## config.mk

```make
export PLATFORM = asap7
export DESIGN_NAME = stream_demux_nx
export DESIGN_NICKNAME = d
export VERILOG_FILES = /design/src/rtl/stream_demux_pkg.sv /design/src/rtl/stream_demux_slot.sv /design/src/rtl/stream_demux_nx.sv
export SDC_FILE = /design/constraint.sdc
export NUM_CORES = 1
export LEC_CHECK = 0
export ABC_AREA = 1
export BUFFER_PORTS_ARGS = -buffer_cell BUFx2_ASAP7_75t_R
export CORE_UTILIZATION = 55
export CORNER = BC
export CTS_CLUSTER_SIZE = 40
export DETAILED_ROUTE_END_ITERATION = 7
export MAX_ROUTING_LAYER = M5
export PLACE_DENSITY_LB_ADDON = 0.05
export SYNTH_ARGS = -nofsm -noshare
export SYNTH_HDL_FRONTEND = slang
export SYNTH_SLANG_ARGS = --single-unit
```

## constraint.sdc

```tcl
# times in ps, capacitances in fF
create_clock -name clk -period 360 [get_ports clk]
set_input_delay 90 -clock clk [delete_from_list [all_inputs] [get_ports clk]]
set_output_delay 90 -clock clk [all_outputs]
set_load 1 [all_outputs]
```

## src/rtl/stream_demux_pkg.sv

```systemverilog
`default_nettype none
// ============================================================================
// Module      : stream_demux_pkg
// Description : Shared types and constants for the stream demultiplexer:
//               routing FSM state encoding and drop counter width.
// Revision    : 1.0 - initial release
// ============================================================================
package stream_demux_pkg;

    // Routing FSM state, encoded as plain constants for legacy tool flows
    typedef logic [1:0] state_t;

    localparam state_t c_IDLE = 2'd0;  // waiting for the first beat of a packet
    localparam state_t c_FWD  = 2'd1;  // forwarding a packet to the latched channel
    localparam state_t c_DROP = 2'd2;  // swallowing a packet with an illegal select

    // Width of the saturating dropped-beat counter
    localparam int c_DROP_CNT_W = 16;

endpackage : stream_demux_pkg
`default_nettype wire

```

## src/rtl/stream_demux_slot.sv

```systemverilog
`default_nettype none
// ============================================================================
// Module      : stream_demux_slot
// Description : One-entry registered holding stage (valid, data, last) for a
//               single demux output channel. A load replaces the entry even
//               while it is being drained, so a full slot with a ready
//               consumer sustains one beat per cycle.
// Revision    : 1.0 - initial release
// ============================================================================
module stream_demux_slot #(
    parameter int DATA_W = 8
) (
    input  logic              clk,
    input  logic              rst,
    input  logic              i_load,
    input  logic              i_ready,
    input  logic [DATA_W-1:0] i_data,
    input  logic              i_last,
    output logic              o_valid,
    output logic [DATA_W-1:0] o_data,
    output logic              o_last
);

    logic              r_valid;
    logic [DATA_W-1:0] r_data;
    logic              r_last;

    // Load has priority over drain; data/last only change on a load so they
    // stay stable while the consumer stalls.
    always_ff @(posedge clk or posedge rst) begin
        if (rst) begin
            r_valid <= 1'b0;
            r_data  <= '0;
            r_last  <= 1'b0;
        end else if (i_load) begin
            r_valid <= 1'b1;
            r_data  <= i_data;
            r_last  <= i_last;
        end else if (r_valid && i_ready) begin
            r_valid <= 1'b0;
        end
    end

    assign o_valid = r_valid;
    assign o_data  = r_data;
    assign o_last  = r_last;

endmodule : stream_demux_slot
`default_nettype wire

```

## src/rtl/stream_demux_nx.sv

```systemverilog
`default_nettype none
// ============================================================================
// Module      : stream_demux_nx
// Description : 1-to-NUM_OUT packet-locked stream demultiplexer. The select of
//               a packet's first beat picks the output channel for the whole
//               packet; packets with an out-of-range select are discarded,
//               flagged with a one-cycle err_sel pulse and counted beat by
//               beat in a saturating drop counter. Every channel has a
//               one-entry registered output stage.
// Revision    : 1.0 - initial release
// ============================================================================
module stream_demux_nx
    import stream_demux_pkg::*;
#(
    parameter  int DATA_W  = 8,
    parameter  int NUM_OUT = 4,
    localparam int SEL_W   = (NUM_OUT > 2) ? $clog2(NUM_OUT) : 1
) (
    input  logic                      clk,
    input  logic                      rst,
    input  logic                      s_valid,
    output logic                      s_ready,
    input  logic [DATA_W-1:0]         s_data,
    input  logic                      s_last,
    input  logic [SEL_W-1:0]          s_sel,
    output logic [NUM_OUT-1:0]        m_valid,
    input  logic [NUM_OUT-1:0]        m_ready,
    output logic [NUM_OUT*DATA_W-1:0] m_data,
    output logic [NUM_OUT-1:0]        m_last,
    output logic                      err_sel,
    output logic [c_DROP_CNT_W-1:0]   drop_cnt
);

    state_t                  r_state;
    logic [SEL_W-1:0]        r_sel;
    logic                    r_err;
    logic [c_DROP_CNT_W-1:0] r_drop_cnt;

    logic                    w_sel_legal;
    logic                    w_fwd;
    logic [SEL_W-1:0]        w_tgt;
    logic                    w_tgt_free;
    logic                    w_accept;
    logic                    w_discard;
    logic [NUM_OUT-1:0]      w_load;
    logic [NUM_OUT-1:0]      w_slot_valid;

    // A select is only meaningful when it names an existing channel; with a
    // non-power-of-two NUM_OUT the top codes are illegal.
    assign w_sel_legal = (32'(s_sel) < 32'(NUM_OUT));

    // Forwarding applies mid-packet, or on a first beat with a legal select.
    assign w_fwd = (r_state == c_FWD) || ((r_state == c_IDLE) && w_sel_legal);

    // Mid-packet the latched select wins; s_sel is only looked at in IDLE.
    assign w_tgt = (r_state == c_FWD) ? r_sel : s_sel;

    // Target slot can take a beat if empty or draining this cycle
    always_comb begin
        w_tgt_free = 1'b0;
        for (int k = 0; k < NUM_OUT; k++) begin
            if (32'(w_tgt) == 32'(k)) begin
                w_tgt_free = !w_slot_valid[k] || m_ready[k];
            end
        end
    end

    // Discarded beats are always accepted; nothing is accepted during reset.
    assign s_ready   = !rst && (w_fwd ? w_tgt_free : 1'b1);
    assign w_accept  = s_valid && s_ready;
    assign w_discard = w_accept && !w_fwd;

    // One-hot load strobe toward the target slot
    always_comb begin
        w_load = '0;
        for (int k = 0; k < NUM_OUT; k++) begin
            w_load[k] = w_accept && w_fwd && (32'(w_tgt) == 32'(k));
        end
    end

    // Routing FSM: advances only on accepted beats; s_last always ends a packet
    always_ff @(posedge clk or posedge rst) begin
        if (rst) begin
            r_state <= c_IDLE;
            r_sel   <= '0;
        end else if (w_accept) begin
            case (r_state)
                c_IDLE: begin
                    if (w_sel_legal) begin
                        r_sel   <= s_sel;
                        r_state <= s_last ? c_IDLE : c_FWD;
                    end else begin
                        r_state <= s_last ? c_IDLE : c_DROP;
                    end
                end
                c_FWD, c_DROP: begin
                    if (s_last) begin
                        r_state <= c_IDLE;
                    end
                end
                default: r_state <= c_IDLE;
            endcase
        end
    end

    // Error pulse: only the first beat of an illegal packet raises it
    always_ff @(posedge clk or posedge rst) begin
        if (rst) begin
            r_err <= 1'b0;
        end else begin
            r_err <= w_accept && (r_state == c_IDLE) && !w_sel_legal;
        end
    end

    // Saturating count of every discarded beat
    always_ff @(posedge clk or posedge rst) begin
        if (rst) begin
            r_drop_cnt <= '0;
        end else if (w_discard && (r_drop_cnt != {c_DROP_CNT_W{1'b1}})) begin
            r_drop_cnt <= r_drop_cnt + 1'b1;
        end
    end

    assign err_sel  = r_err;
    assign drop_cnt = r_drop_cnt;

    for (genvar gi = 0; gi < NUM_OUT; gi++) begin : g_slot
        stream_demux_slot #(
            .DATA_W (DATA_W)
        ) u_slot (
            .clk     (clk),
            .rst     (rst),
            .i_load  (w_load[gi]),
            .i_ready (m_ready[gi]),
            .i_data  (s_data),
            .i_last  (s_last),
            .o_valid (w_slot_valid[gi]),
            .o_data  (m_data[gi*DATA_W +: DATA_W]),
            .o_last  (m_last[gi])
        );
    end

    assign m_valid = w_slot_valid;

endmodule : stream_demux_nx
`default_nettype wire

```

==> run metrics, run 1 <==
Max Root-Sink Buffers 2; Setup TNS 0 ps; via count 2,596; Crit. Startpoint r_state[0]; die area 112 sq um; Post-CTS Setup Inserts 0; core area 71.4 sq um; Die W roughly 11 um; Ys Warns 1; TritonCTS buffer count 5; ANT nets after route 0; DRC marker count from the first detailed-route iteration 32; RSZ-0062 raised after global routing false; DP Wirelength 558 um; Worst Skew 3.15 ps; Initial Utilization 0.567; Pre-antenna DRT Iters 3; LEAKAGE around 21 nW; Max VDD drop 0.00478 V; register bit total from synthesis 43; Core Util, Final 0.665; FP Rows 31; Syn Std Cell Area 40.5 sq um; GPL Wtd Cong 0.553; share of cells above drive strength 1 0.235; worst min path class flop to flop; P per Cell Area 20,700 nW/um^2; Least-Margin Pin Slew roughly 100 ps; Final #Nets slightly above 400; R2R depth 12; Hold Vio Cnt, Final 0; post-synthesis cell count 297; Die Ht 10.6 um; CP required 270 ps; fillcell total 406; first-pass GRT wire length 1.20 mm; Layout area overhead 17.2%; maximum fanout along the worst path 10; ratio of final minimum period to clock period 0.887; Hold Buf Count CTS 0; Final Slew Violations 0; r2r startpoint r_state[0]; Tmin final 319 ps; fmax 3.13 GHz; CP Launch Type flop; later-pin clock latency in the skew report 40 ps; drt wl/cell about 1.6 um; critical path class flop to primary output; drt total wl 741 um; IO Port Bufs 58; clock root buffer BUFx2; vias in the first global route 2,553; total gr overflow 0; remaining routing DRC violations 0; Slew Limit Headroom 0.695; CP Capture Type primary output; mean post-synth cell area about 0.14 sq um; Antenna Cells 0; CTS tree done; FF-to-FF End g_slot[3].u_slot.o_data[2]; Tot Pwr a little under 0.001 W; count of cell types in the netlist 18; status completed; CP arrival around 230 ps; post-CTS sizing 0; Final setup viols 0; max cap viols 0; pin count of the biggest net entering global routing 44; register area share after synthesis 0.402; Sink Count 43; GRT Total Usage 0.110; DR vias/cell roughly 5.8; setup slack, reg-to-reg 80 ps; # IOs between 70 and 80; worst setup path endpoint s_ready; CTS clk-pin slew, worst paths 28 ps; H-tree depth 2
worst min-delay path by stage:
stage	from	to	slack (ps)	cells after the start
floorplan	g_slot[1].u_slot.o_valid	g_slot[1].u_slot.o_valid	43	1
global placement	g_slot[1].u_slot.o_valid	g_slot[1].u_slot.o_valid	44	1
detailed placement	g_slot[3].u_slot.o_data[3]	g_slot[3].u_slot.o_data[3]	45	3
CTS	g_slot[1].u_slot.o_valid	g_slot[1].u_slot.o_valid	46	1
global route	g_slot[1].u_slot.o_valid	g_slot[1].u_slot.o_valid	47	1
finish	g_slot[1].u_slot.o_valid	g_slot[1].u_slot.o_valid	46	1
synth_stat cells:
master | count | share of area
INVx1 | 52 | 0.056
BUFx6f | 6 | 0.022
NOR3x1 | 1 | 0.0040
BUFx2 | 42 | 0.076
AO21x1 | 3 | 0.0065
OAI21x1 | 45 | 0.13
AOI21x1 | 3 | 0.0086
INVx2 | 2 | 0.0029
OAI22x1 | 1 | 0.0036
NOR2x1 | 11 | 0.024
INVx4 | 1 | 0.0022
DFFASRHQNx1 | 43 | 0.40
NAND2x2 | 5 | 0.018
TIELOx1 | 1 | 0.0011
NAND2x1 | 40 | 0.086
TIEHIx1 | 1 | 0.0011
AND2x2 | 1 | 0.0022
NAND3x1 | 39 | 0.15
state kept, by name, indices dropped and copies added (netlist names):
register and count:
g_slot.u_slot.o_data 32, r_sel 2, g_slot.u_slot.o_valid 4, g_slot.u_slot.o_last 4, r_state 1
critical path, cell delays in order, from the launching register on:
cell and delay (ps):
DFFASRHQNx1 47, BUFx6f 19, BUFx6f 15, NOR2x1 8
NOR2x1 20, NAND2x2 18, INVx4 16, OAI21x1 10
AOI21x1 15, BUFx2 18
per-stage QoR:
step / instance area [sq um] / std cells / worst slack (ps) / hold WS (ps)
final: 47.5 / 450 / 40.6 / 45.7
after global placement: 46.3 / 438 / 44.9 / 44.5
after detailed placement: 46.3 / 438 / 44.5 / 45.5
after CTS: 47.0 / 446 / 12.9 / 45.7
after global routing: 47.5 / 450 / 28.4 / 46.9
after floorplan: 43.0 / 355 / 36.9 / 42.5
cell families after synthesis:
group / after synthesis / share of synthesized area
buffers and inverters: 103 / 0.158
and+or+nand+nor: 97 / 0.289
AOI/OAI and AO/OA: 52 / 0.148
DFF: 43 / 0.402
other: 2 / 0.00216
area by class of cell:
cell class | count | area [sq um] | share of cell area
Tap cell | 62 | 1.81 | 0.0381
Tie cell | 60 | 2.62 | 0.0553
Multi-Input combinational cell | 149 | 17.8 | 0.374
Timing Repair Buffer | 73 | 5.77 | 0.122
Inverter | 55 | 2.48 | 0.0522
Clock buffer | 8 | 0.744 | 0.0157
Sequential cell | 43 | 16.3 | 0.343
where the power goes:
part | switching, W | total (W) | internal (W)
Combinational | 0.000360 | 0.000568 | 0.000207
Clock | 0.0000581 | 0.000103 | 0.0000447
Sequential | 0.0000304 | 0.000314 | 0.000284
routing by layer:
metal	global-route usage	routed length, um	part of all wire
M7	-	0	0
M5	0.0270	34	0.046
M4	0.0252	81	0.11
M3	0.158	337	0.45
M6	-	0	0
M2	0.204	288	0.39
cells in the final DEF, fill, tap and decap left out:
| cell type | count |
|---|---|
| BUFx2 | 65 |
| INVx1 | 52 |
| OAI21x1 | 45 |
| DFFASRHQNx1 | 43 |
| TIEHIx1 | 43 |
| NAND2x1 | 40 |
| NAND3x1 | 39 |
| TIELOx1 | 17 |
| BUFx3 | 11 |
| NOR2x1 | 10 |
| NAND2x2 | 5 |
| BUFx6f | 4 |
| AOI21x1 | 3 |
| AO21x1 | 3 |
| INVx2 | 2 |
| AND2x2 | 1 |
| INVx4 | 1 |
| NOR3x1 | 1 |
| OAI22x1 | 1 |
| NOR2x2 | 1 |
| BUFx12 | 1 |
Note: power is estimated with default switching activity, not from simulation.
==> run 2: changes to the inputs <==
Clock period 360 ps to 310 ps, I/O delays scaled along.
==> run 2 against run 1 <==
  * Via count is 1.8% higher
  * Critical path depth is the same
  * Register-to-register slack worse by 21 ps
  * Critical endpoint unchanged
  * Global-route usage is 0.16 points higher
  * Setup slack worse by 28 ps
  * Total power up 17%
  * Count of clock-buffer cells in the layout down 1
  * Cell count stayed put
  * Sequential power increased by 16%
  * Worst hold slack got worse by 2.0 ps
  * Largest cell class unchanged
  * Routed wire length up 0.13%
==> run metrics, run 2 (synthesis gave the netlist of run 1 again) <==
status completed; Post-CTS Setup Inserts 2; clock network power share 0.109; hold path start m_ready[1]; Crit. Startpoint r_state[0]; core area ~70 sq um; first-pass GRT wire length 1.23 mm; clock root buffer BUFx2; DR vias/cell 5.88; r2r startpoint r_state[0]; max cap viols 0; CP arrival roughly 220 ps; max reg flops 32; die area 112 sq um; P per Cell Area 24,100 nW/um^2; # IOs between 70 and 80; CTS clk-pin slew, worst paths between 20 and 30 ps; later-pin clock latency in the skew report about 40 ps; share of cells above drive strength 1 0.235; Final Slew Violations 0; Final #Nets 406; LEAKAGE 21.5 nW; total gr overflow 0; Tot Pwr 0.00115 W; sequential group share of total power 0.316; RSZ-0062 raised after global routing false; Slew Limit Headroom 0.620; Hold Vio Cnt, Final 0; Setup TNS 0 ps; via count 2,644; CP Capture Type primary output; worst min path class primary input to flop; Core Util, Final 0.668; CTS tree done; part of the power in combinational logic 0.575; H-tree depth 2; ratio of final minimum period to clock period 0.959; most common cell after layout, fill and taps aside BUFx2; GPL Wtd Cong 0.542; CP required 233 ps; Least-Margin Pin Slew about 120 ps; pin count of the biggest net entering global routing 44; ANT nets after route 0; GRT Total Usage 0.112; switch share 0.452; Max VDD drop between 0.005 and 0.006 V; DP Wirelength 565 um; DRC marker count from the first detailed-route iteration a little under 70; TritonCTS buffer count 5; CP Launch Type flop; Die W ~11 um; FP Rows 31; Net Switching 0.000521 W; Tmin final 297 ps; Worst Skew roughly 3.3 ps; Antenna Cells 0; Hold WS about 44 ps; Pre-antenna DRT Iters 3; Layout area overhead 17.8%; fillcell total 456; IO Port Bufs 58; Int Power 0.000631 W; Hold Buf Count CTS 0; Final setup viols 0; Initial Utilization 0.567; maximum fanout along the worst path 9; Die Ht about 11 um; remaining routing DRC violations 0; drt total wl 742 um; most frequent cells in the layout BUFx2 (63), INVx1 (52), OAI21x1 (45); vias in the first global route 2,598; critical path class flop to primary output; drt wl/cell 1.65 um; post-CTS sizing 0; Sink Count 43; fmax 3.37 GHz; Max Root-Sink Buffers 2
==> run 2: worst max-delay path, cell delays in order (launching register included) <==
cell and delay (ps):
DFFASRHQNx1 46, BUFx6f 18, BUFx3 17, NOR2x1 8
NOR2x1 20, NAND2x2 20, INVx4 7, OAI21x1 6
AOI21x1 15, BUFx2 18
==> run 2: power groups by stage <==
stage,Combinational [W],Sequential (W),Clock (W)
global placement,0.000647,0.000379,0
global route,0.000699,0.000368,0.000131
CTS,0.000671,0.000364,0.000126
detailed placement,0.000651,0.000379,0
finish,0.000663,0.000363,0.000125
floorplan,0.000523,0.000368,0
==> run 2: area by class of cell <==
cell class | count | area, sq um | area share
sequential | 43 | 16.3 | 0.342
clock buffer | 7 | 0.773 | 0.0162
tap | 62 | 1.81 | 0.0379
inverter | 55 | 2.48 | 0.0519
multi-input combinational | 149 | 17.8 | 0.372
timing repair buffer | 74 | 5.98 | 0.125
tie | 60 | 2.62 | 0.0550
==> run 2: through the flow <==
stage / instance area (sq um) / std cells / setup slack, ps
CTS: 47.7 / 450 / 12.9
detailed placement: 46.7 / 441 / 28.5
global placement: 46.7 / 441 / 30.3
finish: 47.7 / 450 / 12.8
global route: 47.7 / 450 / 2.04
floorplan: 43.0 / 355 / 11.9
==> run 2: metal layers <==
| layer | routed length, um | part of all wire | vias to the layer above | global-route usage |
|---|---|---|---|---|
| M1 | - | - | 999 | - |
| M2 | 287 | 0.39 | 1449 | 0.198 |
| M3 | 341 | 0.46 | 153 | 0.164 |
| M4 | 74 | 0.10 | 43 | 0.0285 |
| M5 | 38 | 0.051 | 0 | 0.0296 |
| M6 | 0 | 0 | 0 | - |
| M7 | 0 | 0 | - | - |
==> run 2: path summary, 6_finish.rpt <==
kind / cells after the start / to / slack, ps
setup / recovery: 9 / s_ready / 13
hold / removal: 2 / g_slot[1].u_slot.o_valid / 44
setup reg to reg: 12 / g_slot[0].u_slot.o_data[6] / 59
hold reg to reg: 3 / g_slot[2].u_slot.o_data[7] / 46
max in group asynchronous: 3 / r_sel[0] / 204
min in group asynchronous: 3 / g_slot[3].u_slot.o_valid / 65
==> run 3: changes to the inputs <==
Settings changed: BUFFER_PORTS_ARGS -buffer_cell BUFx2_ASAP7_75t_R to -buffer_cell BUFx4_ASAP7_75t_R, CORE_UTILIZATION 55 to 25.
==> run 3 against run 2 <==
  * Cell count rose by 7.1%
  * Sequential share of layout area fell by 1.9 points
  * Register-to-register slack got worse by 4 ps
  * Clock skew fell by 1.1 ps
  * Setup slack got worse by 1.1 ps
  * Sequential power barely moved
  * First-iteration DRC count fell by 47%
  * Highest routed layer unchanged
  * Cell area rose by 5.8%
  * Clock power rose by 14%
  * Non-clock buffer count rose by 1
  * Die area rose by 94%
  * Count of clock-buffer cells in the layout rose by 1
==> run metrics, run 3 (synthesis gave the netlist of run 1 again) <==
sequential group share of total power 0.293; Max Root-Sink Buffers 2; Net Switching 0.000535 W; LEAKAGE 23.3 nW; drt total wl 960 um; M2 wire length 441 um; Tmin final 298 ps; Layout area overhead 24.6%; crit path max-delay cell type DFFASRHQNx1; max layer used M5; FP Rows 46; first-pass GRT wire length 1.46 mm; H-tree depth 2; max reg flops 32; Max VDD drop 0.00364 V; GRT Total Usage 0.0746; vias in the first global route 2,601; Setup TNS 0 ps; worst min path class primary input to flop; Pre-antenna DRT Iters 3; setup slack, reg-to-reg 55 ps; Sink Count 43; max incr delay on CP 44 ps; Hold Vio Cnt, Final 0; die area 217 sq um; P per Cell Area around 25,000 nW/um^2; most common cell after layout, fill and taps aside BUFx4; Die Ht 14.7 um; ratio of final minimum period to clock period 0.962; DRC marker count from the first detailed-route iteration 36; M4 Wirelength 57 um; clock network power share 0.114; Core Util, Final 0.320; Final setup viols 0; CP cell instances BUFx6f, NAND2x2, OAI21x1, NAND2x2, INVx4, OAI21x1, AOI21x1, BUFx4; delay-heaviest family, CP buffers and inverters; DP Wirelength 692 um; fmax between 3 and 4 GHz; RSZ-0062 raised after global routing false; later-pin clock latency in the skew report 44 ps; status completed; TritonCTS buffer count 5; CP Launch Type flop; CP arrival approximately 220 ps; ANT nets after route 0; IO Port Bufs 58; core area 158 sq um; pin count of the biggest net entering global routing 44; remaining routing DRC violations 0; CTS clk-pin slew, worst paths 19 ps; GPL Wtd Cong 0.541; Antenna Cells 0; max cap viols 0; switch share 0.430; via count 2,650; Die W 14.7 um; part of the power in combinational logic 0.593; DR vias/cell 5.50; share of cells above drive strength 1 0.238; M3 wire length 414 um; Hold WS between 40 and 50 ps; Final Slew Violations 0; Int Power 0.000709 W; Initial Utilization 0.257; Worst Skew 2.24 ps; clock root buffer BUFx4; Final #Nets between 400 and 500; CP required 233 ps; drt wl/cell between 1.5 and 2 um; WP buf/inv 3; CP Capture Type primary output; critical path class flop to primary output; maximum fanout along the worst path 8; Least-Margin Pin Slew between 100 and 150 ps; total gr overflow 0; CTS tree done; most frequent cells in the layout BUFx4 (63), INVx1 (52), OAI21x1 (45); fillcell total 786; # IOs 76; Slew Limit Headroom 0.678
[run 3: cell types whose count changed in the layout (fill, tap and decap cells not counted), sizes merged]
| cell | before | now |
|---|---|---|
| BUF | 81 | 83 |
[run 3: power groups by stage]
stage	clock [W]	sequential [W]	combinational (W)
6_report	0.000142	0.000364	0.000738
5_1_grt	0.000155	0.000368	0.000783
4_1_cts	0.000148	0.000364	0.000749
3_5_place_dp	0	0.000379	0.000729
3_3_place_gp	0	0.000380	0.000728
2_1_floorplan	0	0.000368	0.000523
[run 3: layout make-up]
cell class / count / area [sq um] / share of cell area
clock buffer: 8 / 0.933 / 0.0185
inverter: 55 / 2.48 / 0.0491
multi-input combinational: 149 / 17.8 / 0.352
sequential: 43 / 16.3 / 0.323
tap: 92 / 2.68 / 0.0531
tie: 60 / 2.62 / 0.0520
timing repair buffer: 75 / 7.70 / 0.153
[run 3: through the flow]
stage          worst slack [ps]  cell area [sq um]  cells  power (W)
6_report                   11.7               50.5    482    0.00124
5_1_grt                    1.32               50.5    482    0.00131
4_1_cts                    8.10               50.4    481    0.00126
3_5_place_dp               20.4               49.2    471    0.00111
3_3_place_gp               21.8               49.2    471    0.00111
2_1_floorplan              11.9               43.0    355   0.000891
[run 3: repair_timing]
| action | CTS | global route |
|---|---|---|
| pin swaps | 0 | 0 |
| gates resized for setup | 0 | 0 |
| hold buffers | 0 | 0 |
| setup buffers | 2 | 1 |
| endpoints found under the setup margin | 1 | 1 |
[run 3: path summary, 6_finish.rpt]
| path | from | endpoint | cells past startpoint |
|---|---|---|---|
| max | r_state[0] | s_ready | 8 |
| min | m_ready[1] | g_slot[1].u_slot.o_valid | 2 |
| max reg2reg | r_state[0] | r_sel[0] | 11 |
| min reg2reg | g_slot[1].u_slot.o_valid | g_slot[1].u_slot.o_valid | 1 |
| max in group asynchronous | rst | g_slot[0].u_slot.o_data[0] | 3 |
| min in group asynchronous | rst | g_slot[0].u_slot.o_data[7] | 3 |
[run 3: layer usage]
metal | up-vias | global-route usage
M7 | - | -
M6 | 0 | -
M5 | 0 | 0.0214
M4 | 43 | 0.0209
M3 | 116 | 0.101
M2 | 1489 | 0.139
M1 | 1002 | -
